### config.mk
export PLATFORM = asap7
export DESIGN_NAME = mem_ctrl
export DESIGN_NICKNAME = d
export VERILOG_FILES = /design/src/rtl/mem_pkg.sv /design/src/rtl/mem_ctrl_load_format.sv /design/src/rtl/mem_ctrl.sv
export SDC_FILE = /design/constraint.sdc
export NUM_CORES = 1
export LEC_CHECK = 0
export ABC_AREA = 1
export BUFFER_PORTS_ARGS = -buffer_cell BUFx4_ASAP7_75t_R
export CAP_MARGIN = 20
export CORE_UTILIZATION = 30
export CORNER = TC
export CTS_CLUSTER_DIAMETER = 8
export DETAILED_ROUTE_END_ITERATION = 6
export GPL_TIMING_DRIVEN = 0
export PLACE_DENSITY = 0.57
export SLEW_MARGIN = 20
export SYNTH_ARGS = -nofsm -noshare
export SYNTH_HDL_FRONTEND = slang
export SYNTH_SLANG_ARGS = --single-unit
### constraint.sdc
# times in ps, capacitances in fF
create_clock -name I_clk -period 720 [get_ports I_clk]
set_clock_uncertainty 20 [all_clocks]
set_input_delay 72 -clock I_clk [delete_from_list [all_inputs] [get_ports I_clk]]
set_output_delay 72 -clock I_clk [all_outputs]
set_load 5 [all_outputs]
### src/rtl/mem_pkg.sv
// Shared types and constants for the core-side memory controller.
package mem_pkg;

    localparam logic [2:0] SIZE_BYTE = 3'd1;
    localparam logic [2:0] SIZE_WORD = 3'd2;
    localparam int unsigned RAM_BYTES = 2048;
    localparam logic [15:0] ADDR_LAST = 16'(RAM_BYTES - 1);

    typedef enum logic [1:0] {
        ST_IDLE,
        ST_ACCESS,
        ST_READ,
        ST_RESP
    } state_t;

    typedef struct packed {
        logic        write;
        logic [2:0]  size;
        logic        sgn;
        logic [15:0] addr;
        logic [15:0] data;
    } mem_req_t;

    // A word touches addr and addr+1, so its last legal start is one lower.
    function automatic logic req_legal(input logic [2:0] size,
                                       input logic [15:0] addr);
        logic ok;
        ok = 1'b0;
        if (size == SIZE_BYTE)
            ok = (addr <= ADDR_LAST);
        else if (size == SIZE_WORD)
            ok = (addr < ADDR_LAST);
        return ok;
    endfunction

endpackage

### src/rtl/mem_ctrl_load_format.sv
// Load-data formatting: byte sign/zero extension or word passthrough.
module mem_load_format
    import mem_pkg::*;
(
    input  logic [2:0]  size,
    input  logic        sign_ext,
    input  logic [15:0] raw_data,
    output logic [15:0] fmt_data
);

    always_comb begin
        fmt_data = raw_data;
        if (size != SIZE_WORD) begin
            if (sign_ext)
                fmt_data = {{8{raw_data[7]}}, raw_data[7:0]};
            else
                fmt_data = {8'h00, raw_data[7:0]};
        end
    end

endmodule

### src/rtl/mem_ctrl.sv
// Single-outstanding memory controller: request check, one RAM
// access cycle, optional read formatting, held response.
module mem_ctrl
    import mem_pkg::*;
(
    input  logic        I_clk,
    input  logic        I_reset_n,
    input  logic        I_req_valid,
    output logic        O_req_ready,
    input  logic        I_req_write,
    input  logic [2:0]  I_req_size,
    input  logic        I_req_signed,
    input  logic [15:0] I_req_addr,
    input  logic [15:0] I_req_data,
    output logic        O_resp_valid,
    input  logic        I_resp_ready,
    output logic [15:0] O_resp_data,
    output logic        O_resp_error,
    output logic        O_ram_enable,
    output logic        O_ram_write,
    output logic [2:0]  O_ram_size,
    output logic [15:0] O_ram_addr,
    output logic [15:0] O_ram_data,
    input  logic [15:0] I_ram_data
);

    state_t      state_q, state_d;
    mem_req_t    req_q;
    logic [15:0] rdata_q, rdata_d;
    logic        err_q, err_d;
    logic [15:0] load_fmt;
    logic        accept;

    assign O_req_ready = (state_q == ST_IDLE) && I_reset_n;
    assign accept      = I_req_valid && O_req_ready;

    always_ff @(posedge I_clk or negedge I_reset_n) begin
        if (!I_reset_n) begin
            state_q <= ST_IDLE;
            req_q   <= '0;
            rdata_q <= '0;
            err_q   <= 1'b0;
        end else begin
            state_q <= state_d;
            rdata_q <= rdata_d;
            err_q   <= err_d;
            if (accept)
                req_q <= '{write: I_req_write, size: I_req_size,
                           sgn: I_req_signed, addr: I_req_addr,
                           data: I_req_data};
        end
    end

    always_comb begin
        state_d = state_q;
        rdata_d = rdata_q;
        err_d   = err_q;
        unique case (state_q)
            ST_IDLE: begin
                if (accept) begin
                    rdata_d = '0;
                    if (req_legal(I_req_size, I_req_addr)) begin
                        err_d   = 1'b0;
                        state_d = ST_ACCESS;
                    end else begin
                        err_d   = 1'b1;
                        state_d = ST_RESP;
                    end
                end
            end
            ST_ACCESS: state_d = req_q.write ? ST_RESP : ST_READ;
            ST_READ: begin
                rdata_d = load_fmt;
                state_d = ST_RESP;
            end
            ST_RESP: begin
                if (I_resp_ready) begin
                    rdata_d = '0;
                    err_d   = 1'b0;
                    state_d = ST_IDLE;
                end
            end
        endcase
    end

    mem_load_format u_fmt (
        .size     (req_q.size),
        .sign_ext (req_q.sgn),
        .raw_data (I_ram_data),
        .fmt_data (load_fmt)
    );

    // Gating with the raw reset drops enable in the same instant reset hits.
    assign O_ram_enable = (state_q == ST_ACCESS) && I_reset_n;
    assign O_ram_write  = O_ram_enable ? req_q.write : 1'b0;
    assign O_ram_size   = O_ram_enable ? req_q.size  : 3'd0;
    assign O_ram_addr   = O_ram_enable ? req_q.addr  : 16'd0;
    assign O_ram_data   = O_ram_enable ? req_q.data  : 16'd0;

    assign O_resp_valid = (state_q == ST_RESP);
    assign O_resp_data  = rdata_q;
    assign O_resp_error = err_q;

endmodule

==> results of run 1 <==
-- cells by family after synthesis --
| logic type | count (synthesis) |
|---|---|
| simple gates | 115 |
| flops | 56 |
| other cells | 1 |
| buf+inv | 80 |
| compound gates | 71 |
-- how the worst max path moves through the flow --
stage / start / endpoint / slack [ps] / cells after the start
3_3_place_gp: I_reset_n / O_ram_addr[6] / 307 / 6
6_report: state_q[0] / O_ram_addr[6] / 296 / 6
3_5_place_dp: I_reset_n / O_ram_addr[6] / 309 / 6
2_1_floorplan: state_q[0] / O_ram_data[10] / 395 / 5
4_1_cts: state_q[0] / O_ram_addr[11] / 294 / 6
5_1_grt: state_q[0] / O_ram_addr[6] / 275 / 6
-- flip-flops by register name (all words and copies together) (netlist names) --
| name | cells |
|---|---|
| O_resp_data | 16 |
| req_q | 37 |
| O_resp_error | 1 |
| state_q | 2 |
-- through the flow --
stage	hold slack (ps)	worst slack, ps	cell area (sq um)	total power [mW]	std cells
final	12.9	296	60.2	0.448	585
after global routing	12.9	275	60.2	0.469	585
after CTS	14.0	294	60.2	0.454	585
after detailed placement	36.7	309	59.4	0.405	577
after global placement	36.5	307	59.4	0.403	577
after floorplan	30.8	395	45.5	0.339	378
-- synthesized netlist by cell type (all sizes together) --
cell type | instances | area, sq um
AND2 | 49 | 4.34
NOR3 | 1 | 0.160
NOR2 | 12 | 1.17
OAI21 | 28 | 3.27
AO21 | 39 | 3.41
INV | 60 | 2.62
AND3 | 36 | 3.15
AOI21 | 2 | 0.233
OA21 | 2 | 0.204
NAND2 | 17 | 1.55
TIEHI | 1 | 0.0437
BUF | 20 | 1.68
DFFASRHQN | 56 | 21.2
-- cell type report --
cell class | count | area (sq um)
plain buffers | 20 | 1.68
repair buffers | 111 | 11.3
flip-flops and latches | 56 | 21.2
multi-input cells | 186 | 17.5
clock inverters | 1 | 0.0729
clock buffers | 7 | 0.787
well taps | 88 | 2.57
inverters | 60 | 2.62
fillers | 783 | 81.6
tie cells | 56 | 2.45
-- per-layer routing --
metal	GRT usage [%]	part of all wire [%]	routed length, um
M7	0	0	0
M6	0	0	0
M5	2.84	6.7	68
M4	2.27	7.8	79
M3	12.3	45	457
M2	14.8	40	408
-- power breakdown --
part	switching [mW]	internal, mW
Sequential	0.0179	0.143
Clock	0.0292	0.0205
Combinational	0.135	0.103
==> metrics, run 1 <==
outcome=finished, final reports clean; PwrDens=7450 mW/mm^2; Synth-to-Final Area Change=39.9%; setup TNS=0 ps; Crit path largest cell delay=84 ps; synth warn=1; Adder-Cell Fraction of Synth Area=0%; final setup violation count=0; cts hold-fix bufs=0; Critical Path End Type=output port; fin nets=553; Root Driver=BUFx4; most used cell, CP=BUFx2; hpwl dp=779 um; first-pass GRT wire length=1.61 mm; Final Util=42.5%; most frequent cells in the layout=116 x BUFx4, 60 x INVx1, 56 x DFFASRHQNx1, 56 x TIEHIx1, 48 x AND2x2; Syn Std Cell Area=43.1 sq um; 1st-pass router iterations=3; Final Max Tran Viols=0; CP max FO=10; CP required=628 ps; Vias/cell=5.58; number of global-route vias before repair=3365; # Post-CTS Setup Buffers=0; library cells used by synthesis=17; syn avg cell area=0.133 sq um; largest family of logic cells by synthesized area=simple AND/OR/NAND/NOR gates; crit path max-delay cell type=DFFASRHQNx1; Startpoint Class=flop; largest net degree at the start of global routing=59; io pins=113; worst reg2reg path startpoint=state_q[0]; sinks on the clock net=56; H-tree depth=2; GRT Resource Usage Total=6.56%; FF+latch count, synth=56; worst vdd ir=1.59 mV; share of layout cells above drive strength 1=38.8%; ANT cells=0; slew at the pin closest to its max-slew limit=142 ps; routed wire length=1.01 mm; leading cell type in the layout, fill and taps excluded=BUFx4; minimum clock period=424 ps; floorplan row count=44; Clock Pin Slew Worst Setup and Hold Paths=31 ps; clock latency on the worst-skew pair=60 ps; Remaining Overflow, GRT=0; WL per Instance=1.73 um; XOR/XNOR Fraction of Synth Area=0%; fin crit share=58.9%; Initial Utilization=30.4%; share of the yosys chip area belonging to registers=49.3%; # resized after CTS=0; iteration-0 DRC count of the detailed router=56; fmax=2360 MHz; RSZ-0062 raised after global routing=false; Critical R2R Capture=O_resp_data[10]; CORE AREA=142 sq um; I/O Buffers=111; critical path class=flop to output port; Die Width=14.0 um; TritonCTS Buffers=5; simple-gate share of the synthesized area=24.1%; critical path cell sequence=INVx1, AND3x1, BUFx2, BUFx2, AND2x2, BUFx4; Post-Syn Instances=323; DRT antenna net count=0; cell family with most CP delay=buffers and inverters; leakage power=49.3 nW; class of the worst hold path=input pin to async pin; compound-gate portion of the synthesized area=16.5%; Die Area=195 sq um; via count=3263; relative slew slack=55.5%; Bufs and invs on worst path=4; Reg2Reg Setup Slack=415 ps; critical path arrival=332 ps; DRC=0; die height=14.0 um; CTS tree=done; R2R depth=7; final hold viol count=0; max_cap viols=0; Clock Path Buffers=2; gpl congestion=0.517
Note: power is estimated with default switching activity, not from simulation.
==> inputs of run 2 (changes only) <==
==> constraint.sdc (replaced) <==
# times in ps, capacitances in fF
create_clock -name I_clk -period 409 [get_ports I_clk]
set_clock_uncertainty 20 [all_clocks]
set_input_delay 40.9 -clock I_clk [delete_from_list [all_inputs] [get_ports I_clk]]
set_output_delay 40.9 -clock I_clk [all_outputs]
set_load 5 [all_outputs]
==> metrics, run 2 (synthesized netlist as in run 1, its figures left out) <==
outcome=finished, final reports clean; Flop pwr share=35.1%; Initial Utilization=30.4%; TritonCTS Buffers=5; worst vdd ir=2.79 mV; first-pass GRT wire length=1.67 mm; die height=14.0 um; Vias/cell=5.50; max_cap viols=0; clock power share=10.9%; Comb power frac=54.0%; CP max FO=10; floorplan row count=44; largest net degree at the start of global routing=58; ANT cells=0; fin crit share=92.8%; Hold WS=2.65 ps; clock latency on the worst-skew pair=61 ps; WL per Instance=1.66 um; Clock Pin Slew Worst Setup and Hold Paths=30 ps; critical path class=flop to output port; leakage power=52.6 nW; relative slew slack=57.4%; Reg2Reg Setup Slack=95 ps; most frequent cells in the layout=116 x BUFx4, 63 x BUFx2, 60 x INVx1; I/O Buffers=111; WP depth=6; hpwl dp=779 um; slew at the pin closest to its max-slew limit=136 ps; routed wire length=1.05 mm; Die Area=195 sq um; net switching power=324 uW; Switching Share=40.5%; Remaining Overflow, GRT=0; Biggest register=req_q; worst reg2reg path startpoint=state_q[0]; Critical R2R Capture=O_resp_data[10]; Synth-to-Final Area Change=47.9%; number of global-route vias before repair=3557; via count=3478; Startpoint Class=flop; critical path cell sequence=INVx1, AND3x1, BUFx2, BUFx2, AND2x2, BUFx4; GRT Resource Usage Total=6.76%; fin nets=600; share of layout cells above drive strength 1=44.1%; worst setup path startpoint=state_q[0]; CP required=348 ps; setup TNS=0 ps; Critical Path End Type=output port; final setup violation count=0; Internal Dissipation=477 uW; Clock Path Buffers=2; minimum clock period=380 ps; class of the worst hold path=input pin to flop; DRC=0; PwrDens=12600 mW/mm^2; cell family with most CP delay=buffers and inverters; R2R depth=8; gpl congestion=0.517; Root Driver=BUFx4; sinks on the clock net=56; Crit path largest cell delay=76 ps; Final Max Tran Viols=0; number of flip-flops under the largest register name=37; number of fill cells in the layout=796; most used cell, CP=BUFx2; Bufs and invs on worst path=4; critical path arrival=319 ps; leading cell type in the layout, fill and taps excluded=BUFx4; io pins=113; RSZ-0062 raised after global routing=false; CTS tree=done; iteration-0 DRC count of the detailed router=58; final hold viol count=0; Die Width=14.0 um; CORE AREA=142 sq um; fmax=2630 MHz; crit path to=O_ram_addr[6]; 1st-pass router iterations=2; crit path max-delay cell type=DFFASRHQNx1; DRT antenna net count=0; H-tree depth=2
## run 2: cell type report
class                           instances  area, sq um  share of cell area (%)
Sequential cell                        56         21.2                    33.3
Multi-Input combinational cell        186         17.5                    27.5
Timing Repair Buffer                  158         14.8                    23.2
Inverter                               60         2.62                    4.12
Tap cell                               88         2.57                    4.03
Tie cell                               56         2.45                    3.85
Buffer                                 20         1.68                    2.63
Clock buffer                            7        0.787                    1.24
Clock inverter                          1       0.0729                   0.114
## run 2: worst reg2reg max path, stage by stage (launching register included)
cell	delay, ps
DFFASRHQNx1	76
BUFx3	28
AND3x1	18
BUFx6f	22
NAND2x2	30
AND2x4	30
NOR2x2	21
BUFx6f	33
OAI21x1	18
## run 2: routing by layer
metal	part of all wire [%]	vias up	wire [um]	global-route usage [%]
M1	-	1379	-	-
M2	40	1849	419	15.1
M3	46	181	487	13.0
M4	7.5	69	79	2.29
M5	5.8	0	61	2.64
M6	0	0	0	0
M7	0	-	0	0
## run 2: power by group through the flow
stage	clock network (mW)	logic, mW	registers, mW
floorplan	0	0.313	0.284
global placement	0	0.422	0.287
detailed placement	0	0.424	0.288
CTS	0.0899	0.432	0.283
global route	0.0953	0.457	0.285
finish	0.0877	0.433	0.282
## run 2: metrics by stage
stage	util, %	worst slack (ps)	std cells	area [sq um]	power [mW]
4_1_cts	44.7	13.6	628	63.4	0.805
6_report	44.9	29.3	632	63.7	0.802
2_1_floorplan	-	115	378	45.5	0.597
3_3_place_gp	41.9	53.5	577	59.4	0.709
5_1_grt	44.9	10.9	632	63.7	0.837
3_5_place_dp	41.9	51.8	577	59.4	0.712
## run 2: worst min-delay path by stage
stage	slack (ps)	depth (start not counted)	endpoint	from
floorplan	-0.3	0	O_resp_data[0]	I_reset_n
global placement	36	1	O_resp_data[5]	O_resp_data[5]
detailed placement	37	1	O_resp_data[4]	O_resp_data[4]
CTS	0.3	3	req_q[36]	I_req_write
global route	0.2	4	O_resp_data[4]	I_ram_data[4]
finish	3	4	O_resp_data[4]	I_ram_data[4]
## run 2: what timing repair did
item | in CTS | in global routing
setup buffers | 0 | 2
hold buffers | 43 | 2
endpoints found under the hold margin | 98 | 2
resized for setup | 0 | 0
endpoints found under the setup margin | 0 | 29
==> inputs of run 3 (changes only) <==
--- a/config.mk
+++ b/config.mk
@@ -14,6 +14,7 @@
 export DETAILED_ROUTE_END_ITERATION = 6
 export GPL_TIMING_DRIVEN = 0
 export PLACE_DENSITY = 0.57
+export REMOVE_ABC_BUFFERS = 1
 export SLEW_MARGIN = 20
 export SYNTH_ARGS = -nofsm -noshare
 export SYNTH_HDL_FRONTEND = slang
==> metrics, run 3 (synthesized netlist as in run 1, its figures left out) <==
fin crit share=93.6%; M4 wire length=104 um; worst vdd ir=3.08 mV; critical path class=flop to output port; hpwl dp=713 um; class of the worst hold path=input pin to flop; fin nets=592; Vias/cell=5.61; crit path max-delay cell type=DFFASRHQNx1; Die Width=14.0 um; die height=14.0 um; number of global-route vias before repair=3476; max_cap viols=0; Crit path largest cell delay=88 ps; RSZ-0062 raised after global routing=false; TritonCTS Buffers=5; Clock Pin Slew Worst Setup and Hold Paths=29 ps; cell family with most CP delay=flip-flops; gpl congestion=0.533; Startpoint Class=flop; most frequent cells in the layout=117 x BUFx4, 60 x INVx1, 56 x DFFASRHQNx1, 56 x TIEHIx1, 52 x BUFx2; fmax=2610 MHz; most used cell, CP=BUFx6f; Initial Utilization=30.4%; setup TNS=0 ps; CTS tree=done; Final Util=44.6%; leakage power=52.1 nW; number of flip-flops under the largest register name=37; WL M2=424 um; Die Area=195 sq um; CP required=348 ps; non-filler instance count after layout=624; M3 usage=13.0%; share of layout cells above drive strength 1=43.5%; first-pass GRT wire length=1.67 mm; Final Max Tran Viols=0; relative slew slack=37.3%; M4 Track Usage GR=2.86%; critical path arrival=322 ps; M3 Routed Length=486 um; DRT antenna net count=0; H-tree depth=2; Critical Path End Type=output port; sinks on the clock net=56; WL per Instance=1.69 um; final setup violation count=0; 1st-pass router iterations=2; outcome=finished, final reports clean; DRC=0; M2 usage=14.5%; Most Crowded Layer GR=M2; Remaining Overflow, GRT=0; routed wire length=1.05 mm; slew at the pin closest to its max-slew limit=201 ps; via count=3500; Cells after DPL=562; floorplan row count=44; CP max FO=16; GRT Resource Usage Total=6.72%; Synth-to-Final Area Change=47.0%; Bufs and invs on worst path=3; ANT cells=0; largest net degree at the start of global routing=59; iteration-0 DRC count of the detailed router=50; critical path cell sequence=AND3x2, BUFx6f, BUFx6f, AND2x2, BUFx4; io pins=113; final hold viol count=0; I/O Buffers=112; clock latency on the worst-skew pair=61 ps; Tot Pwr=789 uW; PwrDens=12500 mW/mm^2; Biggest register=req_q; leading cell type in the layout, fill and taps excluded=BUFx4; minimum clock period=383 ps; CORE AREA=142 sq um; Clock Path Buffers=2; Root Driver=BUFx4
==> run 3: cell count changes in the layout (fill, tap and decap cells not counted) <==
cell | before | now
AND3x1 | 36 | 34
BUFx6f | 3 | 4
BUFx4 | 116 | 117
BUFx8 | 0 | 1
INVx3 | 1 | 0
BUFx10 | 1 | 0
NAND2x2 | 1 | 2
AND3x2 | 0 | 2
BUFx2 | 63 | 52
NAND2x1 | 16 | 17
==> run 3: cell type report <==
type / instances / area, sq um
clock buffers: 8 / 0.831
fillers: 756 / 78.5
inverters: 60 / 2.62
multi-input cells: 188 / 17.7
flip-flops and latches: 56 / 21.2
well taps: 88 / 2.57
tie cells: 56 / 2.45
repair buffers: 168 / 15.8
==> run 3: metal layers <==
metal | vias to the layer above | part of all wire, %
M1 | 1365 | -
M4 | 48 | 9.9
M6 | 0 | 0
M2 | 1894 | 40
M5 | 0 | 3.4
M7 | - | 0
M3 | 193 | 46
==> run 3: path summary, 6_finish.rpt <==
check / slack (ps) / endpoint / startpoint / depth (start not counted)
worst max-delay path: 26 / O_ram_addr[1] / state_q[1] / 5
worst min-delay path: 3 / O_resp_data[6] / I_ram_data[6] / 4
worst max register to register: 32 / O_resp_data[11] / state_q[1] / 7
worst min register to register: 35 / O_resp_data[6] / O_resp_data[6] / 1
max in group asynchronous: 281 / req_q[35] / I_reset_n / 4
min in group asynchronous: 5 / O_resp_data[4] / I_reset_n / 3
==> run 3: worst register-to-register path: cells and delay by family, from the launching register on <==
family                 cells  stage delay [ps]
AND/OR/NAND/NOR            4              161
flip-flops                 1               90
buffers and inverters      2               61
AO/OA/AOI/OAI              1               27
==> run 3: what timing repair did <==
action	CTS	global route
gates resized for setup	1	2
endpoints found under the setup margin	31	44
cloned	2	0
hold buffers	42	8
setup buffers	0	2
hold endpoints to repair	99	22
pin swaps	1	0
==> run 3: power breakdown <==
part | switching, mW | total [mW] | leakage, nW | internal (mW)
Sequential | 0.0327 | 0.284 | 9.30 | 0.251
Combinational | 0.238 | 0.420 | 41.9 | 0.183
Clock | 0.0494 | 0.0847 | 0.972 | 0.0353
==> run 3: per-stage QoR <==
stage,hold slack [ps],area (sq um),worst slack (ps)
after floorplan,-0.263,43.8,-57.1
after global placement,36.2,57.8,-160
after detailed placement,36.7,58.4,-88.4
after CTS,0.360,62.4,7.25
after global routing,-0.224,63.3,12.2
final,2.83,63.3,26.0
